--- src/rtl/binary_divider_if.sv ---
// binary_divider_if: enable/ready handshake plus operands (master drives) and quotient (slave drives)
interface binary_divider_if #(parameter int DW = 16, parameter int QW = 8);
  logic          enable;
  logic [DW-1:0] g_dividend_Q;
  logic [DW-1:0] g_divider_Q;
  logic [QW-1:0] quotient;
  logic          ready;
  modport master(output enable, g_dividend_Q, g_divider_Q, input quotient, ready);
  modport slave(input enable, g_dividend_Q, g_divider_Q, output quotient, ready);
endinterface

--- src/rtl/binary_divider.sv ---
// binary_divider: sequential restoring divider, one quotient bit per clock, saturates at all-ones
// Ports: clk; reset (sync, active-low); bus.slave carries enable, g_dividend_Q, g_divider_Q in
// and quotient, ready out.
module binary_divider #(
  parameter int DW = 16,
  parameter int QW = 8
) (
  input logic            clk,
  input logic            reset,
  binary_divider_if.slave bus
);
  localparam int CW = QW > 1 ? $clog2(QW) : 1;
  typedef enum logic [1:0] {IDLE, CALC, DONE} state_t;
  state_t        state;
  logic [DW-1:0] rem;
  logic [DW-1:0] dvs;
  logic [CW-1:0] cnt;
  logic [QW-1:0] qb;
  logic          sat;
  logic [DW+QW-1:0] sh;
  logic          ge;
  always_comb begin
    sh = {{QW{1'b0}}, dvs} << cnt;
    ge = {{QW{1'b0}}, rem} >= sh;
  end
  always_ff @(posedge clk) begin
    if (!reset) begin
      state        <= IDLE;
      rem          <= '0;
      dvs          <= '0;
      cnt          <= '0;
      qb           <= '0;
      sat          <= 1'b0;
      bus.quotient <= '0;
      bus.ready    <= 1'b0;
    end else begin
      case (state)
        IDLE: begin
          bus.ready <= 1'b0;
          if (bus.enable) begin
            rem   <= bus.g_dividend_Q;
            dvs   <= bus.g_divider_Q;
            cnt   <= CW'(QW - 1);
            qb    <= '0;
            // quotient cannot fit in QW bits, or divide by zero
            sat   <= (bus.g_divider_Q == '0) ||
                     ({{QW{1'b0}}, bus.g_dividend_Q} >= {bus.g_divider_Q, {QW{1'b0}}});
            state <= CALC;
          end
        end
        CALC: begin
          if (ge) rem <= rem - sh[DW-1:0];
          qb[cnt] <= ge;
          if (cnt == '0) begin
            bus.quotient <= sat ? '1 : (qb | {{(QW-1){1'b0}}, ge});
            bus.ready    <= 1'b1;
            state        <= DONE;
          end else begin
            cnt <= cnt - 1'b1;
          end
        end
        DONE: begin
          if (!bus.enable) begin
            bus.ready <= 1'b0;
            state     <= IDLE;
          end
        end
        default: state <= IDLE;
      endcase
    end
  end
endmodule

--- src/flat_wrapper.sv ---
// flat-port wrapper written by rule: the top's interface ports become plain ports
module binary_divider_flat 
#(
  parameter int DW = 16,
  parameter int QW = 8
)
  (clk, reset, bus_enable, bus_g_dividend_Q, bus_g_divider_Q, bus_quotient, bus_ready);
  binary_divider_if #(.DW(DW), .QW(QW)) bus_i ();
  input logic clk;
  input logic reset;
  input wire logic [$bits(bus_i.enable)-1:0] bus_enable;
  input wire logic [$bits(bus_i.g_dividend_Q)-1:0] bus_g_dividend_Q;
  input wire logic [$bits(bus_i.g_divider_Q)-1:0] bus_g_divider_Q;
  output wire logic [$bits(bus_i.quotient)-1:0] bus_quotient;
  output wire logic [$bits(bus_i.ready)-1:0] bus_ready;
  assign bus_i.enable = bus_enable;
  assign bus_i.g_dividend_Q = bus_g_dividend_Q;
  assign bus_i.g_divider_Q = bus_g_divider_Q;
  assign bus_quotient = bus_i.quotient;
  assign bus_ready = bus_i.ready;
  binary_divider #(.DW(DW), .QW(QW)) u_core (.clk(clk), .reset(reset), .bus(bus_i));
endmodule
--- config.mk ---
export PLATFORM = ihp-sg13g2
export DESIGN_NAME = binary_divider_flat
export DESIGN_NICKNAME = d
export VERILOG_FILES = /design/src/rtl/binary_divider_if.sv /design/src/rtl/binary_divider.sv /design/src/flat_wrapper.sv
export SDC_FILE = /design/constraint.sdc
export NUM_CORES = 1
export LEC_CHECK = 0
export ABC_CLOCK_PERIOD_IN_PS = 2300
export BUFFER_PORTS_ARGS = -buffer_cell sg13g2_buf_4
export CAP_MARGIN = 20
export CORE_MARGIN = 35
export CORE_UTILIZATION = 55
export CTS_CLUSTER_DIAMETER = 40
export DETAILED_ROUTE_END_ITERATION = 16
export PLACE_DENSITY = 0.86
export SETUP_SLACK_MARGIN = 0.02
export SLEW_MARGIN = 20
export SYNTH_ARGS = -nofsm -noshare
export SYNTH_HDL_FRONTEND = slang
export SYNTH_SLANG_ARGS = --single-unit
--- constraint.sdc ---
create_clock -name clk -period 2.3 [get_ports clk]
set_clock_uncertainty 0.2 [all_clocks]
set_input_delay 0.115 -clock clk [delete_from_list [all_inputs] [get_ports clk]]
set_output_delay 0.115 -clock clk [all_outputs]
set_load 0.05 [all_outputs]
# Yosys cells after proc, flatten, opt, wreduce, memory -nomap -nowiden
# Index checks and enable logic that the tools add are counted.
[word_totals]
latchBits = 0
ramBits = 0
elab_cells = 56
n_memories = 0
ff_bits = 55
inputBits = 35
romBits = 0
output_inout_bits = 9
[op_classes]
n_reduce_logical = 14
add_sub_neg = 2
eq_ne = 7
n_mux = 19
n_shift = 1
div = 0
bitwise_logic = 1
n_mul = 0
n_lt_le_gt_ge = 4
[ops]
columns = ["operator", "n"]
rows = [
  ["$ge A16 B24 Y1", 2],
  ["$mux W16", 2],
  ["$pmux W16 S2", 1],
  ["$shl A16 B3 Y24", 1],
  ["$logic_not A16 Y1", 1],
  ["$mux W8", 2],
  ["$pmux W8 S2", 1],
  ["$sub A16 B16 Y16", 1],
  ["$reduce_and A3 Y1", 4],
  ["$bwmux W8", 1],
  ["$or A8 B1 Y8", 1],
  ["$mux W2", 3],
  ["$mux W3", 2],
  ["$ne A2 B2 Y1 const B", 3],
  ["$pmux W2 S3", 1],
  ["$pmux W3 S2", 1],
  ["$reduce_and A2 Y1", 3],
  ["$lt A3 B4 Y1 const B", 1],
  ["$ne A2 B1 Y1 const B", 2],
  ["$demux W1 S3", 1],
  ["$ge A3 B1 Y1 const B", 1],
  ["$logic_not A3 Y1", 1],
  ["$mux W1", 3],
  ["$pmux W1 S3", 1],
  ["8 further kinds", 8],
]

# Depth between registers and ports, before layout
[logic_depth]
depth_word = 6
mapped_depth = 17
ltp_nobuf = 11

# Worst setup path after synthesis
# Ideal clock, no wire load.
[synth_path]
path_type = "reg-to-reg"
startpoint = "reg u_core.cnt[0]"
endpoint = "reg u_core.rem[13]"
setup_time_ns = 0.126
stages_incl_launch_ff = 15
n_path_buf = 3
synth_period_minus_slack_ns = 2.446
t_arrival_ns = 2.120
path_slack_ns = -0.146
required_ns = 1.974
cell_sequence = "dfrbpq_1 mux2_1 mux4_1 xor2_1 or3_1 a21o_2 buf_8 a221oi_1 or4_1 a221oi_1 or4_1 buf_8 buf_16 a221oi_1 nor3_2"
[synth_via]
elab_chain_cells = 4
elab_cells_between_ends = 7
cone_classes = "1 x add/sub; 1 x order compare; 1 x eq/ne; 1 x shift; 2 x mux; 1 x reduce/logical"
[synth_lines]
columns = ["item", "line", "text"]
rows = [
  ["start, declared", "binary_divider.sv:17", "logic [CW-1:0] cnt;"],
  ["start signal, assigned", "binary_divider.sv:43", "cnt <= CW'(QW - 1);"],
  ["start signal, assigned", "binary_divider.sv:59", "cnt <= cnt - 1'b1;"],
  ["$shl A16 B3 Y24 *", "binary_divider.sv:23", "sh = {{QW{1'b0}}, dvs} << cnt;"],
  ["$ge A16 B24 Y1 / $sub A16 B16 Y16 (equally long branches)", "binary_divider.sv:24, binary_divider.sv:52", ""],
  ["$ne A2 B1 Y1 (no source line) / $mux W16 (equally long branches)", "--", ""],
  ["$reduce_and A3 Y1 (no source line) / $pmux W16 S2 (equally long branches)", "--", ""],
  ["end signal, assigned", "binary_divider.sv:41", "rem <= bus.g_dividend_Q;"],
  ["end signal, assigned", "binary_divider.sv:52", "if (ge) rem <= rem - sh[DW-1:0];"],
  ["end, declared", "binary_divider.sv:15", "logic [DW-1:0] rem;"],
]
# Every way passes the cells marked *; elsewhere a longest branch is shown, timed or not. The select of a mux whose other input is x is not followed.
# A chain may end at the register's enable or synchronous reset.

# Worst setup path after layout
[layout_path]
startpoint = "reg u_core.cnt[2]"
endpoint = "reg u_core.rem[10]"
# Same word-level chain as after synthesis.

==> results.yml <==
routing:
  antenna_violating_nets_post_route: 0
  via_per_inst: 6.43
  via_count: 5437
  detail_route.drc_violations: 0
  routed_wire_length_per_instance_um: 25.9
  dr.first_iter.drc_count: 454
  drt_pass1_iterations: 4
  finalWirelength_um: 21900
  routed_length_on_metal4_um: 2280
  detailroute.wirelength.metal3_um: 8900
  top_layer_used: "Metal5"
  routedLengthmetal2_um: 10600
critical_path:
  r2r_end: "u_core.rem[10]"
  worst_r2r_startpoint: "u_core.cnt[2]"
  critPathArrivalTime_ps: 2470
  critical_path_slowest_stage_cell: "sg13g2_mux4_1"
  path_delay_family: "simple AND/OR/NAND/NOR gates"
  start_kind: "flip-flop"
  critical_path_cell_by_cell: "buf_1 -> mux2_1 -> buf_1 -> mux4_1 -> xnor2_1 -> nand4_1 -> a221oi_1 -> or4_1 -> a221oi_1 -> nor4_2 -> buf_8 -> buf_8 -> o21ai_1 -> a21oi_1"
  worst_path_largest_cell_delay_ps: 260
  endpoint_required_time_on_the_critical_path_ps: 2200
  timing.reg2reg.setup_slack_ps: -270
  path_max_fanout: 7
  path_buf_inv: 4
  path_class: "flip-flop to flip-flop"
  timing.critical_path.to_type: "flip-flop"
  rr_worst_depth: 14
cts:
  worst_skew_pair.late_latency_ps: 250
  clk_pin_slew_worst_paths_ps: 60
  cts.htree.levels: 3
  clock_sink_count: 55
  clock_tree_from_tritoncts: "built"
  cts_inserted_buffers: 9
  cts.root.buffer_cell: "sg13g2_buf_4"
  clockBufferDepth: 2
finish:
  final_cells: 846
  sequential_standard_cell_area_um2: 2700
  multi_input_gate_area_in_the_final_layout_um2: 4940
  finalNetCount: 877
  area_growth_pct: 32.3
  layout-drive-gt1-share: 0.135
  antenna-diode-count: 0
  n_fill_cell: 559
floorplanning:
  fp.dieH_um: 193
  dieWidth_um: 193
  die-area_um2: 37300
  initial_core_util: 0.579
  well_tap_count: 0
  fp.coreArea_um2: 14400
  floorplan.rows: 31
  pin_count: 44
synth:
  synth_cell_types: 38
  most_frequent_cell_after_synthesis: "sg13g2_nand2_1"
  synth_top_cell_by_area: "sg13g2_dfrbpq_1"
  synth_area_per_cell_um2: 14.4
  synth_seq_area_share: 0.323
  synthCells: 577
  leading_cell_types_by_count_after_synthesis: "57 x sg13g2_nand2_1, 55 x sg13g2_dfrbpq_1, 51 x sg13g2_a21oi_1"
  ys_ff_latch: 55
  synth.top_cells.by_area: "sg13g2_dfrbpq_1 32%, sg13g2_mux2_1 6.5%, sg13g2_a21oi_1 5.6%, sg13g2_nand2_1 5.0%, sg13g2_o21ai_1 4.9%"
  synth_top_area_share: 0.323
  netlist_area_um2: 8330
  ys_dominant_reg_cell: "sg13g2_dfrbpq_1"
  synth.yosys.warnings: 1
hold_path:
  hold-path-endpoint: "u_core.bus.quotient[1]"
  hold_class: "flip-flop to flip-flop"
  hold_path.startpoint: "u_core.bus.quotient[1]"
  timing.hold.worst_path_depth: 2
timing:
  final.hold.worst_slack_ps: 122
  maxSlewHeadroom: 0.717
  achievable-frequency_ghz: 0.389
  layout_min_cycle_time_ps: 2570
  finalHoldViolations: 0
  rsz0062_at_grt: "true"
  finalWorstSetupSlack_ps: -270
  period_share: 1.12
  finalMaxSlewViolations: 0
  max_fanout_violation_count: 0
  worst-slew-pin-transition_ps: 709
  setup-tns-final_ps: -4080
  final-setup-viol-count: 25
status:
  run_status: "finished, violations left"
  failed_checks: "setup timing"
global_route:
  largest_net_degree_at_the_start_of_global_routing: 9
  antenna_found_initial: 0
  grt_first_pass_wirelength_um: 32700
  overflow: 0
  first_global_vias: 5064
  grt.total_usage: 0.0746
power_and_ir_drop:
  total_power_uw: 3390
  ir_drop_mv: 6.70
  power.density_cell_area_nw_per_um2: 307
  power_leakage_uw: 0.303
run:
  drv.max_cap_violation_count: 0
placement:
  placement.setup.worst_slack_ps: -168
  port_buffers: 43
  globalplace.congestion: 0.523
  dp_hpwl_um: 16100
  dpl.cell_count: 772
==> how the worst max path moves through the flow <==
stage | startpoint | end | slack (ps) | cells after the start
2_1_floorplan | u_core.cnt[2] | u_core.rem[13] | -40 | 16
3_3_place_gp | u_core.cnt[0] | u_core.rem[0] | -50 | 14
3_5_place_dp | u_core.cnt[0] | u_core.rem[0] | -170 | 14
4_1_cts | u_core.cnt[0] | u_core.rem[0] | -100 | 13
5_1_grt | u_core.cnt[0] | u_core.rem[10] | -370 | 15
6_report | u_core.cnt[2] | u_core.rem[10] | -270 | 14
==> cell usage in the layout, fill, tap and decap left out, drive strengths merged <==
cell type / count
xor2: 5
a21oi: 56
nor2: 44
nor4: 8
nand4: 8
mux2: 30
o21ai: 45
inv: 27
a21o: 16
dlygate4sd3: 34
dfrbpq: 55
a22oi: 12
mux4: 10
nor2b: 13
and3: 7
nand2: 58
and2: 21
nand3: 18
xnor2: 11
buf: 230
or2: 7
a221oi: 19
or3: 6
or4: 3
nor3: 37
nand2b: 8
nand3b: 3
tiehi: 55
==> repair_timing <==
action	CTS	global route
pin swaps	12	17
setup buffers	8	17
gates cloned	0	0
setup endpoints to repair	25	25
resized for setup	9	22
hold buffers	34	0
endpoints found under the hold margin	35	0
==> through the flow <==
stage	util	cell area [µm²]
floorplan	-	8760
global placement	0.691	9950
detailed placement	0.691	9950
CTS	0.747	10800
global route	0.766	11000
finish	0.766	11000
==> layout make-up <==
class                           count  share of cell area
Multi-Input combinational cell    445               0.448
Sequential cell                    55               0.245
Clock buffer                       14              0.0151
Inverter                           26              0.0128
Timing Repair Buffer              250               0.243
Clock inverter                      1            0.000494
Tie cell                           55              0.0362
==> worst reg2reg max path, stage by stage (launching register included) <==
cell and delay (ps):
sg13g2_dfrbpq_2 240, sg13g2_buf_1 110, sg13g2_mux2_1 190, sg13g2_buf_1 100, sg13g2_mux4_1 260, sg13g2_xnor2_1 170, sg13g2_nand4_1 190, sg13g2_a221oi_1 130
sg13g2_or4_1 120, sg13g2_a221oi_1 70, sg13g2_nor4_2 210, sg13g2_buf_8 150, sg13g2_buf_8 70, sg13g2_o21ai_1 90, sg13g2_a21oi_1 150
==> sequential cells by signal, indices dropped and copies added, names as in the netlist <==
name and count:
u_core.bus.quotient 8, u_core.bus.ready 1, u_core.cnt 3, u_core.dvs 16, u_core.qb 8, u_core.rem 16, u_core.sat 1, u_core.state 2
==> power by group <==
| part | total [µW] | internal, µW | switching (µW) |
|---|---|---|---|
| Combinational | 1500 | 737 | 767 |
| Sequential | 1490 | 1420 | 72.8 |
| Clock | 396 | 170 | 226 |
==> routing by layer <==
layer,track usage,vias up
Metal1,-,2581
Metal2,0.192,2460
Metal3,0.111,390
Metal4,0.00436,6
Metal5,0,-
==> cells by family (layout without fill, tap and decap cells) <==
logic type / Yosys count / in the layout / synth area share
AND/OR/NAND/NOR: 241 / 241 / 0.258
multiplexers: 40 / 40 / 0.111
flip-flops: 55 / 55 / 0.323
XOR/XNOR: 16 / 16 / 0.0279
buffers and inverters: 76 / 291 / 0.0919
other: 1 / 55 / 0.000871
AO/OA/AOI/OAI: 148 / 148 / 0.187
Power figures use the tool's default switching activity.
